$ cat src/rtl/int_sqrt_rr_arbiter_if.sv
// Request/engine/response bundle for the shared integer square-root arbiter.
// The arbiter uses the slave modport; the client/engine side uses master.
interface int_sqrt_rr_arbiter_if #(
    parameter int NUM_REQ = 4,
    parameter int DATA_W  = 8
);
    localparam int ID_W = $clog2(NUM_REQ);

    logic [NUM_REQ-1:0]        req_valid;
    logic [NUM_REQ*DATA_W-1:0] req_a;
    logic [NUM_REQ-1:0]        req_ready;
    logic                      eng_start;
    logic [DATA_W-1:0]         eng_a;
    logic                      eng_done;
    logic [DATA_W-1:0]         eng_sqrt;
    logic                      rsp_valid;
    logic [ID_W-1:0]           rsp_id;
    logic [DATA_W-1:0]         rsp_sqrt;
    logic                      rsp_err;
    logic                      rsp_ready;

    modport slave (
        input  req_valid, req_a, eng_done, eng_sqrt, rsp_ready,
        output req_ready, eng_start, eng_a, rsp_valid, rsp_id, rsp_sqrt, rsp_err
    );

    modport master (
        output req_valid, req_a, eng_done, eng_sqrt, rsp_ready,
        input  req_ready, eng_start, eng_a, rsp_valid, rsp_id, rsp_sqrt, rsp_err
    );
endinterface

$ cat src/rtl/int_sqrt_rr_arbiter.sv
// Round-robin arbiter sharing one integer square-root engine among NUM_REQ
// requesters. One job in flight: accept -> start pulse -> wait for done
// (or watchdog abort) -> hold response until the consumer takes it.
module int_sqrt_rr_arbiter #(
    parameter int NUM_REQ = 4,
    parameter int DATA_W  = 8,
    parameter int TIMEOUT = 64
) (
    input  logic                   clk,
    input  logic                   clr,
    int_sqrt_rr_arbiter_if.slave   bus
);
    localparam int ID_W = $clog2(NUM_REQ);
    localparam int WD_W = $clog2(TIMEOUT) + 1;

    typedef enum logic [1:0] {
        ST_IDLE  = 2'd0,
        ST_ISSUE = 2'd1,
        ST_WAIT  = 2'd2,
        ST_RESP  = 2'd3
    } state_t;

    // First valid requester at or after ptr, wrapping modulo NUM_REQ.
    function automatic logic [ID_W-1:0] rr_pick(
        input logic [NUM_REQ-1:0] valid,
        input logic [ID_W-1:0]    ptr
    );
        logic [ID_W-1:0] pick;
        logic            found;
        int              idx;
        pick  = '0;
        found = 1'b0;
        for (int off = 0; off < NUM_REQ; off++) begin
            idx = (int'(ptr) + off) % NUM_REQ;
            if (!found && valid[idx]) begin
                pick  = ID_W'(idx);
                found = 1'b1;
            end else begin
                found = found;
            end
        end
        return pick;
    endfunction

    state_t            state_q,     state_d;
    logic [ID_W-1:0]   rr_ptr_q,    rr_ptr_d;
    logic [ID_W-1:0]   id_q,        id_d;
    logic [DATA_W-1:0] eng_a_q,     eng_a_d;
    logic              eng_start_q, eng_start_d;
    logic [WD_W-1:0]   wd_q,        wd_d;
    logic              rsp_valid_q, rsp_valid_d;
    logic [DATA_W-1:0] rsp_sqrt_q,  rsp_sqrt_d;
    logic              rsp_err_q,   rsp_err_d;

    logic [ID_W-1:0]    grant_s;
    logic               any_req_s;
    logic [NUM_REQ-1:0] grant_oh_s;
    logic [DATA_W-1:0]  operand_s;

    // Round-robin grant; the one-hot accept is only offered while idle.
    always_comb begin
        grant_s   = rr_pick(bus.req_valid, rr_ptr_q);
        any_req_s = |bus.req_valid;
        operand_s = bus.req_a[grant_s*DATA_W +: DATA_W];
        grant_oh_s = '0;
        if ((state_q == ST_IDLE) && any_req_s) begin
            grant_oh_s = NUM_REQ'(1'b1) << grant_s;
        end else begin
            grant_oh_s = '0;
        end
    end

    // Next-state and next-output logic for the job sequencer.
    always_comb begin
        state_d     = state_q;
        rr_ptr_d    = rr_ptr_q;
        id_d        = id_q;
        eng_a_d     = eng_a_q;
        eng_start_d = 1'b0;
        wd_d        = wd_q;
        rsp_valid_d = rsp_valid_q;
        rsp_sqrt_d  = rsp_sqrt_q;
        rsp_err_d   = rsp_err_q;
        case (state_q)
            ST_IDLE: begin
                if (any_req_s) begin
                    eng_a_d     = operand_s;
                    id_d        = grant_s;
                    rr_ptr_d    = (grant_s == ID_W'(NUM_REQ - 1)) ? '0 : grant_s + ID_W'(1);
                    eng_start_d = 1'b1;
                    state_d     = ST_ISSUE;
                end else begin
                    state_d = ST_IDLE;
                end
            end
            ST_ISSUE: begin
                wd_d    = '0;
                state_d = ST_WAIT;
            end
            ST_WAIT: begin
                wd_d = wd_q + WD_W'(1);
                // A done on the final watchdog cycle still counts as success.
                if (bus.eng_done) begin
                    rsp_sqrt_d  = bus.eng_sqrt;
                    rsp_err_d   = 1'b0;
                    rsp_valid_d = 1'b1;
                    state_d     = ST_RESP;
                end else if (wd_q == WD_W'(TIMEOUT - 1)) begin
                    rsp_sqrt_d  = '0;
                    rsp_err_d   = 1'b1;
                    rsp_valid_d = 1'b1;
                    state_d     = ST_RESP;
                end else begin
                    state_d = ST_WAIT;
                end
            end
            ST_RESP: begin
                if (bus.rsp_ready) begin
                    rsp_valid_d = 1'b0;
                    state_d     = ST_IDLE;
                end else begin
                    state_d = ST_RESP;
                end
            end
            default: begin
                state_d     = ST_IDLE;
                rsp_valid_d = 1'b0;
            end
        endcase
    end

    // State and registered outputs; clr drops any job in flight.
    always_ff @(posedge clk) begin
        if (clr) begin
            state_q     <= ST_IDLE;
            rr_ptr_q    <= '0;
            id_q        <= '0;
            eng_a_q     <= '0;
            eng_start_q <= 1'b0;
            wd_q        <= '0;
            rsp_valid_q <= 1'b0;
            rsp_sqrt_q  <= '0;
            rsp_err_q   <= 1'b0;
        end else begin
            state_q     <= state_d;
            rr_ptr_q    <= rr_ptr_d;
            id_q        <= id_d;
            eng_a_q     <= eng_a_d;
            eng_start_q <= eng_start_d;
            wd_q        <= wd_d;
            rsp_valid_q <= rsp_valid_d;
            rsp_sqrt_q  <= rsp_sqrt_d;
            rsp_err_q   <= rsp_err_d;
        end
    end

    assign bus.req_ready = grant_oh_s;
    assign bus.eng_start = eng_start_q;
    assign bus.eng_a     = eng_a_q;
    assign bus.rsp_valid = rsp_valid_q;
    assign bus.rsp_id    = id_q;
    assign bus.rsp_sqrt  = rsp_sqrt_q;
    assign bus.rsp_err   = rsp_err_q;
endmodule
$ cat src/flat_wrapper.sv
// flat-port wrapper written by rule: the top's interface ports become plain ports
module int_sqrt_rr_arbiter_flat 
#(
    parameter int NUM_REQ = 4,
    parameter int DATA_W  = 8,
    parameter int TIMEOUT = 64
)
  (clk, clr, bus_req_valid, bus_req_a, bus_eng_done, bus_eng_sqrt, bus_rsp_ready, bus_req_ready, bus_eng_start, bus_eng_a, bus_rsp_valid, bus_rsp_id, bus_rsp_sqrt, bus_rsp_err);
  int_sqrt_rr_arbiter_if #(.NUM_REQ(NUM_REQ), .DATA_W(DATA_W)) bus_i ();
  input  logic clk;
  input  logic clr;
  input wire logic [$bits(bus_i.req_valid)-1:0] bus_req_valid;
  input wire logic [$bits(bus_i.req_a)-1:0] bus_req_a;
  input wire logic [$bits(bus_i.eng_done)-1:0] bus_eng_done;
  input wire logic [$bits(bus_i.eng_sqrt)-1:0] bus_eng_sqrt;
  input wire logic [$bits(bus_i.rsp_ready)-1:0] bus_rsp_ready;
  output wire logic [$bits(bus_i.req_ready)-1:0] bus_req_ready;
  output wire logic [$bits(bus_i.eng_start)-1:0] bus_eng_start;
  output wire logic [$bits(bus_i.eng_a)-1:0] bus_eng_a;
  output wire logic [$bits(bus_i.rsp_valid)-1:0] bus_rsp_valid;
  output wire logic [$bits(bus_i.rsp_id)-1:0] bus_rsp_id;
  output wire logic [$bits(bus_i.rsp_sqrt)-1:0] bus_rsp_sqrt;
  output wire logic [$bits(bus_i.rsp_err)-1:0] bus_rsp_err;
  assign bus_i.req_valid = bus_req_valid;
  assign bus_i.req_a = bus_req_a;
  assign bus_i.eng_done = bus_eng_done;
  assign bus_i.eng_sqrt = bus_eng_sqrt;
  assign bus_i.rsp_ready = bus_rsp_ready;
  assign bus_req_ready = bus_i.req_ready;
  assign bus_eng_start = bus_i.eng_start;
  assign bus_eng_a = bus_i.eng_a;
  assign bus_rsp_valid = bus_i.rsp_valid;
  assign bus_rsp_id = bus_i.rsp_id;
  assign bus_rsp_sqrt = bus_i.rsp_sqrt;
  assign bus_rsp_err = bus_i.rsp_err;
  int_sqrt_rr_arbiter #(.NUM_REQ(NUM_REQ), .DATA_W(DATA_W), .TIMEOUT(TIMEOUT)) u_core (.clk(clk), .clr(clr), .bus(bus_i));
endmodule
$ cat config.mk
export PLATFORM = asap7
export DESIGN_NAME = int_sqrt_rr_arbiter_flat
export DESIGN_NICKNAME = d
export VERILOG_FILES = /design/src/rtl/int_sqrt_rr_arbiter_if.sv /design/src/rtl/int_sqrt_rr_arbiter.sv /design/src/flat_wrapper.sv
export SDC_FILE = /design/constraint.sdc
export NUM_CORES = 1
export LEC_CHECK = 0
export BUFFER_PORTS_ARGS = -buffer_cell BUFx2_ASAP7_75t_R
export CORE_MARGIN = 1
export CORE_UTILIZATION = 25
export CORNER = TC
export CTS_CLUSTER_SIZE = 16
export DETAILED_ROUTE_END_ITERATION = 7
export PLACE_DENSITY_LB_ADDON = 0.12
export SYNTH_ARGS = -nofsm -noshare
export SYNTH_HDL_FRONTEND = slang
export SYNTH_SLANG_ARGS = --single-unit
$ cat constraint.sdc
# times in ps, capacitances in fF
create_clock -name clk -period 860 [get_ports clk]
set_input_delay 215 -clock clk [delete_from_list [all_inputs] [get_ports clk]]
set_output_delay 215 -clock clk [all_outputs]
set_load 2 [all_outputs]
### After elaboration in Yosys (flattened, before gate mapping)

Cells that the tools add are included.

| operators by class | value |
|---|---|
| add/sub/neg operators | 5 |
| order comparisons | 4 |
| eq/ne operators | 7 |
| shifts and indexed selects | 2 |
| muxes and demuxes | 34 |
| bitwise logic cells | 4 |
| reductions and logical operators | 19 |

Operators with widths:

| kind | count |
|---|---|
| 32-bit by 6-bit variable part select with 8-bit output | 1 |
| 1-bit two-way mux | 17 |
| 8-bit two-way mux | 2 |
| 2-bit two-way mux | 7 |
| 7-bit one-hot mux with 2 select lines | 1 |
| 3-bit by 4-bit < comparator with 1-bit output, second input constant | 3 |
| 1-bit binary-select mux with 2-bit select | 4 |
| 2-bit one-hot mux with 4 select lines | 1 |
| 2-bit OR reduction | 4 |
| 7-bit by 1-bit adder with 7-bit output, second input constant | 1 |
| 7-bit by 6-bit equality test with 1-bit output, second input constant | 1 |
| 2-bit equality test, second input constant | 3 |
| 2-bit nonzero test | 3 |
| 2-bit by 1-bit adder with 2-bit output, second input constant | 2 |
| 2-bit adder, second input constant | 2 |
| 1-bit logical AND | 4 |
| 4-bit two-way mux | 1 |
| 2-bit AND reduction | 2 |
| 4-bit OR reduction | 1 |
| 1-bit by 2-bit << shifter with 4-bit output, first input constant | 1 |
| 1-bit bitwise AND, first input constant | 3 |
| 1-bit zero test | 3 |
| 2-bit by 3-bit < comparator with 1-bit output, second input constant | 1 |
| 3-bit by 2-bit != test with 1-bit output, second input constant | 1 |
| 6 further kinds | 6 |

| word-level totals | value |
|---|---|
| register bits after elaboration | 32 |
| input bits | 48 |
| output and inout port bits | 25 |
| word-level logic and storage cells | 84 |

### Logic depth before layout (Yosys ltp)

Gate-level depths: netlist of the first run.

| logic depth | value |
|---|---|
| depth in word-level cells | 16 |
| depth in mapped cells | 8 |
| gate-level depth less buffers | 6 |

### Worst setup path after synthesis of the first run

OpenSTA, ideal clock, no wires.

| timing path | value |
|---|---|
| path type | input-to-output |
| from | input bus_req_valid[0] |
| to | output bus_req_ready[1] |
| arrival time | 403.2 ps |
| data required time | 645.0 ps |
| path slack | 241.8 ps |
| stages | 7 |
| buffers on the path | 2 |
| path through | AND2x2 AO21x1 AO221x1 BUFx2 BUFx2 OR3x1 INVx1 |

| between the ends | value |
|---|---|
| longest elaborated chain between the ends | 14 |
| elaborated cells between the ends (all ways) | 28 |
| classes of those cells | 1 x shift; 19 x mux; 8 x reduce/logical |

Ends and longest elaborated chain:

| what | RTL line | RTL |
|---|---|---|
| start, declared | flat_wrapper.sv:12 | `input wire logic [$bits(bus_i.req_valid)-1:0] bus_req_valid;` |
| 1-bit binary-select mux with 2-bit select | int_sqrt_rr_arbiter.sv:35 | `if (!found && valid[idx]) begin` |
| 1-bit two-way mux (implied by the code) | int_sqrt_rr_arbiter.sv:35 |  |
| 1-bit two-way mux | int_sqrt_rr_arbiter.sv:35 |  |
| 1-bit zero test | int_sqrt_rr_arbiter.sv:35 |  |
| 1-bit logical AND | int_sqrt_rr_arbiter.sv:35 |  |
| 1-bit two-way mux | int_sqrt_rr_arbiter.sv:35 |  |
| 1-bit zero test | int_sqrt_rr_arbiter.sv:35 |  |
| 1-bit logical AND | int_sqrt_rr_arbiter.sv:35 |  |
| 1-bit two-way mux | int_sqrt_rr_arbiter.sv:35 |  |
| 1-bit zero test | int_sqrt_rr_arbiter.sv:35 |  |
| 1-bit logical AND | int_sqrt_rr_arbiter.sv:35 |  |
| 2-bit two-way mux | int_sqrt_rr_arbiter.sv:35 |  |
| 1-bit by 2-bit << shifter with 4-bit output | int_sqrt_rr_arbiter.sv:67 | `grant_oh_s = NUM_REQ'(1'b1) << grant_s;` |
| 4-bit two-way mux * | int_sqrt_rr_arbiter.sv:66 | `if ((state_q == ST_IDLE) && any_req_s) begin` |
| end, declared | flat_wrapper.sv:17 | `output wire logic [$bits(bus_i.req_ready)-1:0] bus_req_ready;` |

Every way passes the cells marked *; elsewhere a longest branch is shown, timed or not. The select of a mux whose other input is x is not followed.

### Final worst setup path of the first run

Same ends and word-level chain as after synthesis.

==> flow_metrics.tcl, run 1 <==
set metrics [dict create \
    io_pins 73 \
    num-nets-final 343 \
    first_pass_iters 3 \
    setup_viol_count_final 0 \
    grt_max_degree 20 \
    slew_headroom 0.461 \
    drc 0 \
    cts_sinks 32 \
    synth_cells 226 \
    fin_hold_ws_ps 62.3 \
    p_seq_frac 0.429 \
    die_area_um2 150 \
    start_util 0.258 \
    p_clk_frac 0.212 \
    end_kind "output port" \
    ys_types 26 \
    syn_nets 274 \
    yosysSeqAreaShare 0.355 \
    cts_resized 0 \
    final-max-slew-violation-count 0 \
    clkSlewWorstSetupHoldPaths_ps 32 \
    drive_gt1_frac 0.399 \
    num_vias 2070 \
    grt_pass1_vias 2069 \
    mostFrequentLayoutCells "BUFx2 (78), INVx1 (39), DFFHQNx1 (32)" \
    cap_viol_max_count 0 \
    viasPerCell 5.59 \
    grt_use_total 0.0510 \
    cts_tree "done" \
    drt_iter0_drc 38 \
    grt_overflow 0 \
    syn_to_final_growth_pct 28.1 \
    numCtsBuffers 5 \
    io_buffers 72 \
    final_common_cell "BUFx2" \
    h-tree-depth 2 \
    setup_tns_ps 0 \
    rsz0062_at_grt "false" \
    max_freq_mhz 1490 \
    avgSynthCellArea_um2 0.116 \
    place.gp.congestion 0.509 \
    min_period_ps 670 \
    worstPathMaxFanout 19 \
    cts.path.max_buffers 2 \
    critical_path_arrival_ps 455 \
    routed_wl_um 606 \
    cts_setup_buffers 0 \
    wl_per_cell_um 1.64 \
    fp.coreArea_um2 102 \
    synthesis.area_um2 26.3 \
    power_density_nw_per_um2 3920 \
    p_leak_uw 0.0277 \
    finalHoldViolations 0 \
    path_class "in -> out" \
    diodes 0 \
    switchingPower_uw 44.8 \
    finalCritPeriodShare 0.779 \
    crit_required_ps 645 \
    switching_share 0.339 \
    dieHeight_um 12.3 \
    postCtsHoldBufs 0 \
    status "finished clean" \
    ys_ff_latch 32 \
    antenna_left 0 \
    combPwrFrac 0.359 \
    hold_class "reg -> reg" \
    grt_pass1_wl_um 979 \
    core.rowCount 37 \
    vdd_drop_max_mv 0.825 \
    ys_warn_count 1 \
    root_buffer "BUFx2" \
    clock_latency_ps 53 \
    skew_ps 6.43 \
    dieWidth_um 12.3 \
    worst_slew_pin_slew_ps 172 \
    dp_hpwl_um 460 \
    crit_path_start_kind "input port" \
    rrSetupSlack_ps 520 \
    p_int_uw 87.1 \
]
-- routing by layer --
metal  vias up  global-route usage  routed length (um)
M6           0                   0                   0
M4          22              0.0385                  82
M3         104              0.0817                 239
M1         895                   -                   -
M5           0              0.0185                  22
M7           -                   0                   0
M2        1049               0.116                 262
-- through the flow --
step / util / cells / setup slack [ps] / cell area, um2 / power (uW)
after floorplan: - / 226 / 242 / 26.3 / 94.7
after global placement: 0.323 / 362 / 188 / 33.0 / 107
after detailed placement: 0.323 / 362 / 189 / 33.0 / 107
after CTS: 0.330 / 370 / 187 / 33.7 / 134
after global routing: 0.330 / 370 / 176 / 33.7 / 138
final: 0.330 / 370 / 190 / 33.7 / 132
-- cell usage after synthesis, drive strengths merged --
master   n  area share
AO221    2       0.011
OA211    7       0.031
NAND3    6       0.037
OR3     17       0.057
NOR2    12       0.040
OR4      2      0.0083
OA22     1      0.0055
AOI21    5       0.022
NAND2   26       0.087
XNOR2    2       0.012
BUF     11       0.031
DFFHQN  32        0.36
AND4     2      0.0078
AO32     8       0.036
AO222    1      0.0067
AND2    11       0.037
AO21    19       0.063
AND3     8       0.027
INV     39       0.065
OR5      1      0.0044
OA21    11       0.043
OR2      2      0.0067
AOI221   1      0.0078
-- power groups by stage --
stage,Clock [uW],Combinational [uW],Sequential (uW)
floorplan,0,37.7,57.0
detailed placement,0,47.9,58.6
CTS,28.8,48.1,56.6
global route,30.4,50.6,56.9
finish,28.0,47.3,56.6
global placement,0,48.2,58.6
-- layout make-up --
type                       instances  area [um2]
clock buffer                       7       0.642
clock inverter                     1      0.0729
fill                             524        68.3
inverter                          39        1.71
multi-input combinational        144        14.4
sequential                        32        9.33
tap                               74        2.16
timing repair buffer              73        5.34
-- registers in the layout, summed over array words and instances, names as in the netlist --
name	cells
u_core.bus.eng_start	1
u_core.bus.eng_a	8
u_core.state_q	2
u_core.bus.rsp_valid	1
u_core.bus.rsp_sqrt	8
u_core.wd_q	7
u_core.rr_ptr_q	2
u_core.bus.rsp_err	1
u_core.bus.rsp_id	2
-- cells by family after synthesis --
kind of cell,synth area share
compound gates,0.226
buf+inv,0.0960
flops,0.355
simple gates,0.311
xor+xnor,0.0122
-- worst max-delay path, cell delays in order --
cell	delay, ps
BUFx2	19
AND2x2	20
AO21x1	25
AO221x1	87
OR3x1	52
INVx1	10
BUFx2	21
-- path summary, 6_finish.rpt --
check | end | cells after the start | from
setup reg to reg | u_core.bus.rsp_sqrt[0] | 5 | u_core.state_q[0]
setup / recovery | bus_req_ready[1] | 7 | bus_req_valid[0]
hold / removal | u_core.bus.rsp_sqrt[7] | 2 | u_core.bus.rsp_sqrt[7]
hold reg to reg | u_core.bus.rsp_sqrt[7] | 2 | u_core.bus.rsp_sqrt[7]
(Power assumes the default switching activity.)
==> run 2: changes to the inputs <==
Settings changed: ABC_AREA set to 1.
Clock period 860 ps to 650 ps, I/O delays scaled along.
==> flow_metrics.tcl, run 2 <==
set metrics [dict create \
    status "finished clean" \
    finalHoldViolations 0 \
    synth_area_leaders "DFFHQNx1 (28%), NOR2x1 (9.7%), NAND2x1 (9.5%)" \
    fp.coreArea_um2 130 \
    start_util 0.256 \
    critical_path_arrival_ps 428 \
    reg2reg_from "u_core.rr_ptr_q[0]" \
    cts_setup_buffers 0 \
    path_class "reg -> out" \
    reg2reg_depth 13 \
    wl_m4_um 57 \
    wl_m3_um 331 \
    yosys-top-cells-count "INVx1 (49), NOR2x1 (37), NAND2x1 (36)" \
    min_to "u_core.bus.rsp_valid" \
    synthesis.area_um2 33.2 \
    min_period_ps 591 \
    antenna_left 0 \
    h-tree-depth 2 \
    wl_per_cell_um 1.62 \
    grt_use_total 0.0514 \
    vdd_drop_max_mv 1.91 \
    power_density_nw_per_um2 8440 \
    syn_to_final_growth_pct 23.1 \
    p_leak_uw 0.0335 \
    synth_top_area_cell "DFFHQNx1" \
    grt_overflow 0 \
    synth_cells 297 \
    power.total_uw 345 \
    wl_m2_um 306 \
    setup_tns_ps 0 \
    dieWidth_um 13.5 \
    die_area_um2 183 \
    yosys.area.top_type_share 0.281 \
    ys_warn_count 1 \
    io_buffers 72 \
    cts_tree "done" \
    end_kind "output port" \
    dieHeight_um 13.5 \
    avgSynthCellArea_um2 0.112 \
    core.rowCount 42 \
    clkSlewWorstSetupHoldPaths_ps 21 \
    setup_viol_count_final 0 \
    hp-start "u_core.bus.rsp_valid" \
    syn_nets 345 \
    io_pins 73 \
    async_reset_ff_frac 0 \
    num_vias 2492 \
    rsz0062_at_grt "false" \
    grt_max_degree 24 \
    worstPathMaxFanout 11 \
    drc 0 \
    drive_gt1_frac 0.356 \
    rrSetupSlack_ps 230 \
    crit_required_ps 488 \
    ys_ff_latch 32 \
    grt_pass1_vias 2586 \
    postCtsHoldBufs 0 \
    diodes 0 \
    place.gp.congestion 0.509 \
    worst_slew_pin_slew_ps 142 \
    crit_path_start_kind "register" \
    yosysMostFrequentCell "INVx1" \
    drt_iter0_drc 37 \
    min_path_cells 2 \
    first_pass_iters 2 \
    numCtsBuffers 5 \
    viasPerCell 5.51 \
    finalCritPeriodShare 0.909 \
    skew_ps 2.60 \
    r2r-end "u_core.bus.eng_a[3]" \
    grt_pass1_wl_mm 1.19 \
    final_common_cell "BUFx2" \
    final-max-slew-violation-count 0 \
    routed_wl_um 731 \
    slew_headroom 0.557 \
    clock_latency_ps 54 \
    cts_resized 0 \
    max_freq_mhz 1690 \
    yosysSeqAreaShare 0.281 \
    hold_class "reg -> reg" \
    root_buffer "BUFx4" \
    fin_hold_ws_ps 66.5 \
    cts_sinks 32 \
    cap_viol_max_count 0 \
    cts.path.max_buffers 2 \
    ys_types 26 \
    dp_hpwl_um 586 \
    num-nets-final 415 \
    mostFrequentLayoutCells "BUFx2 (74), INVx1 (49), NOR2x1 (37)" \
    synthFlopType "DFFHQNx1" \
]
## run 2: cell count changes in the layout (fill, tap and decap cells not counted), moves of 5 or more
cell     change
NOR2x2       +7
NOR2x1      +25
AND3x1      +12
OAI21x1     +23
AO32x1       -8
AOI21x1      +9
AO21x1       -7
INVx1       +10
OR3x1       -15
BUFx4        +5
AND2x2       +9
NAND2x1     +10
## run 2: layout make-up
class | instances | area (um2)
fill | 683 | 88.9
multi-input combinational | 202 | 20.5
sequential | 32 | 9.33
timing repair buffer | 75 | 5.51
tap | 84 | 2.45
inverter | 51 | 2.27
clock buffer | 8 | 0.773
## run 2: cells by family (layout without fill, tap and decap cells)
family                    after synthesis  after routing  synth area share
AOI/OAI and AO/OA                      65             65             0.215
xor gates and xnor gates                2              2           0.00966
buffers and inverters                  63            134             0.101
DFF                                    32             32             0.281
and+or+nand+nor                       135            135             0.394
## run 2: worst max-delay path by stage
stage,to,from,cells past startpoint,slack [ps]
2_1_floorplan,bus_req_ready[1],bus_req_valid[2],10,106
3_3_place_gp,bus_req_ready[1],bus_req_valid[2],12,67
3_5_place_dp,bus_req_ready[3],bus_req_valid[2],12,64
4_1_cts,bus_req_ready[3],u_core.rr_ptr_q[0],12,53
5_1_grt,bus_req_ready[3],u_core.rr_ptr_q[0],12,34
6_report,bus_req_ready[1],u_core.rr_ptr_q[0],12,59
## run 2: power breakdown
part | switching (uW) | leakage [uW] | internal (uW)
combinational | 137 | 0.0255 | 79.0
sequential | 10.2 | 0.00713 | 78.6
clock | 20.1 | 0.000870 | 19.7
total | 168 | 0.0335 | 177
## run 2: routing by layer
metal | vias to the layer above | global-route usage | share of wire
M2 | 1273 | 0.110 | 0.42
M1 | 1075 | - | -
M3 | 101 | 0.0989 | 0.45
M6 | 0 | 0 | 0
M7 | - | 0 | 0
M5 | 0 | 0.0194 | 0.048
M4 | 43 | 0.0238 | 0.078
## run 2: metrics by stage
step                cells  setup WS [ps]   util  instance area [um2]
floorplan             297            106      -                 33.2
global placement      444           66.9  0.309                 40.1
detailed placement    444           64.2  0.309                 40.1
CTS                   452           53.0  0.315                 40.9
global route          452           34.3  0.315                 40.9
finish                452           59.4  0.315                 40.9
## run 2: critical path, cell delays in order, from the launching register on
cell      delay (ps)
DFFHQNx1         101
INVx2             41
NAND2x1           26
NAND2x1           12
NAND2x1           25
INVx1             17
OAI21x1           16
NOR2x1            24
NAND2x1           18
OAI21x1           20
OR3x1             36
INVx1             11
BUFx2             21
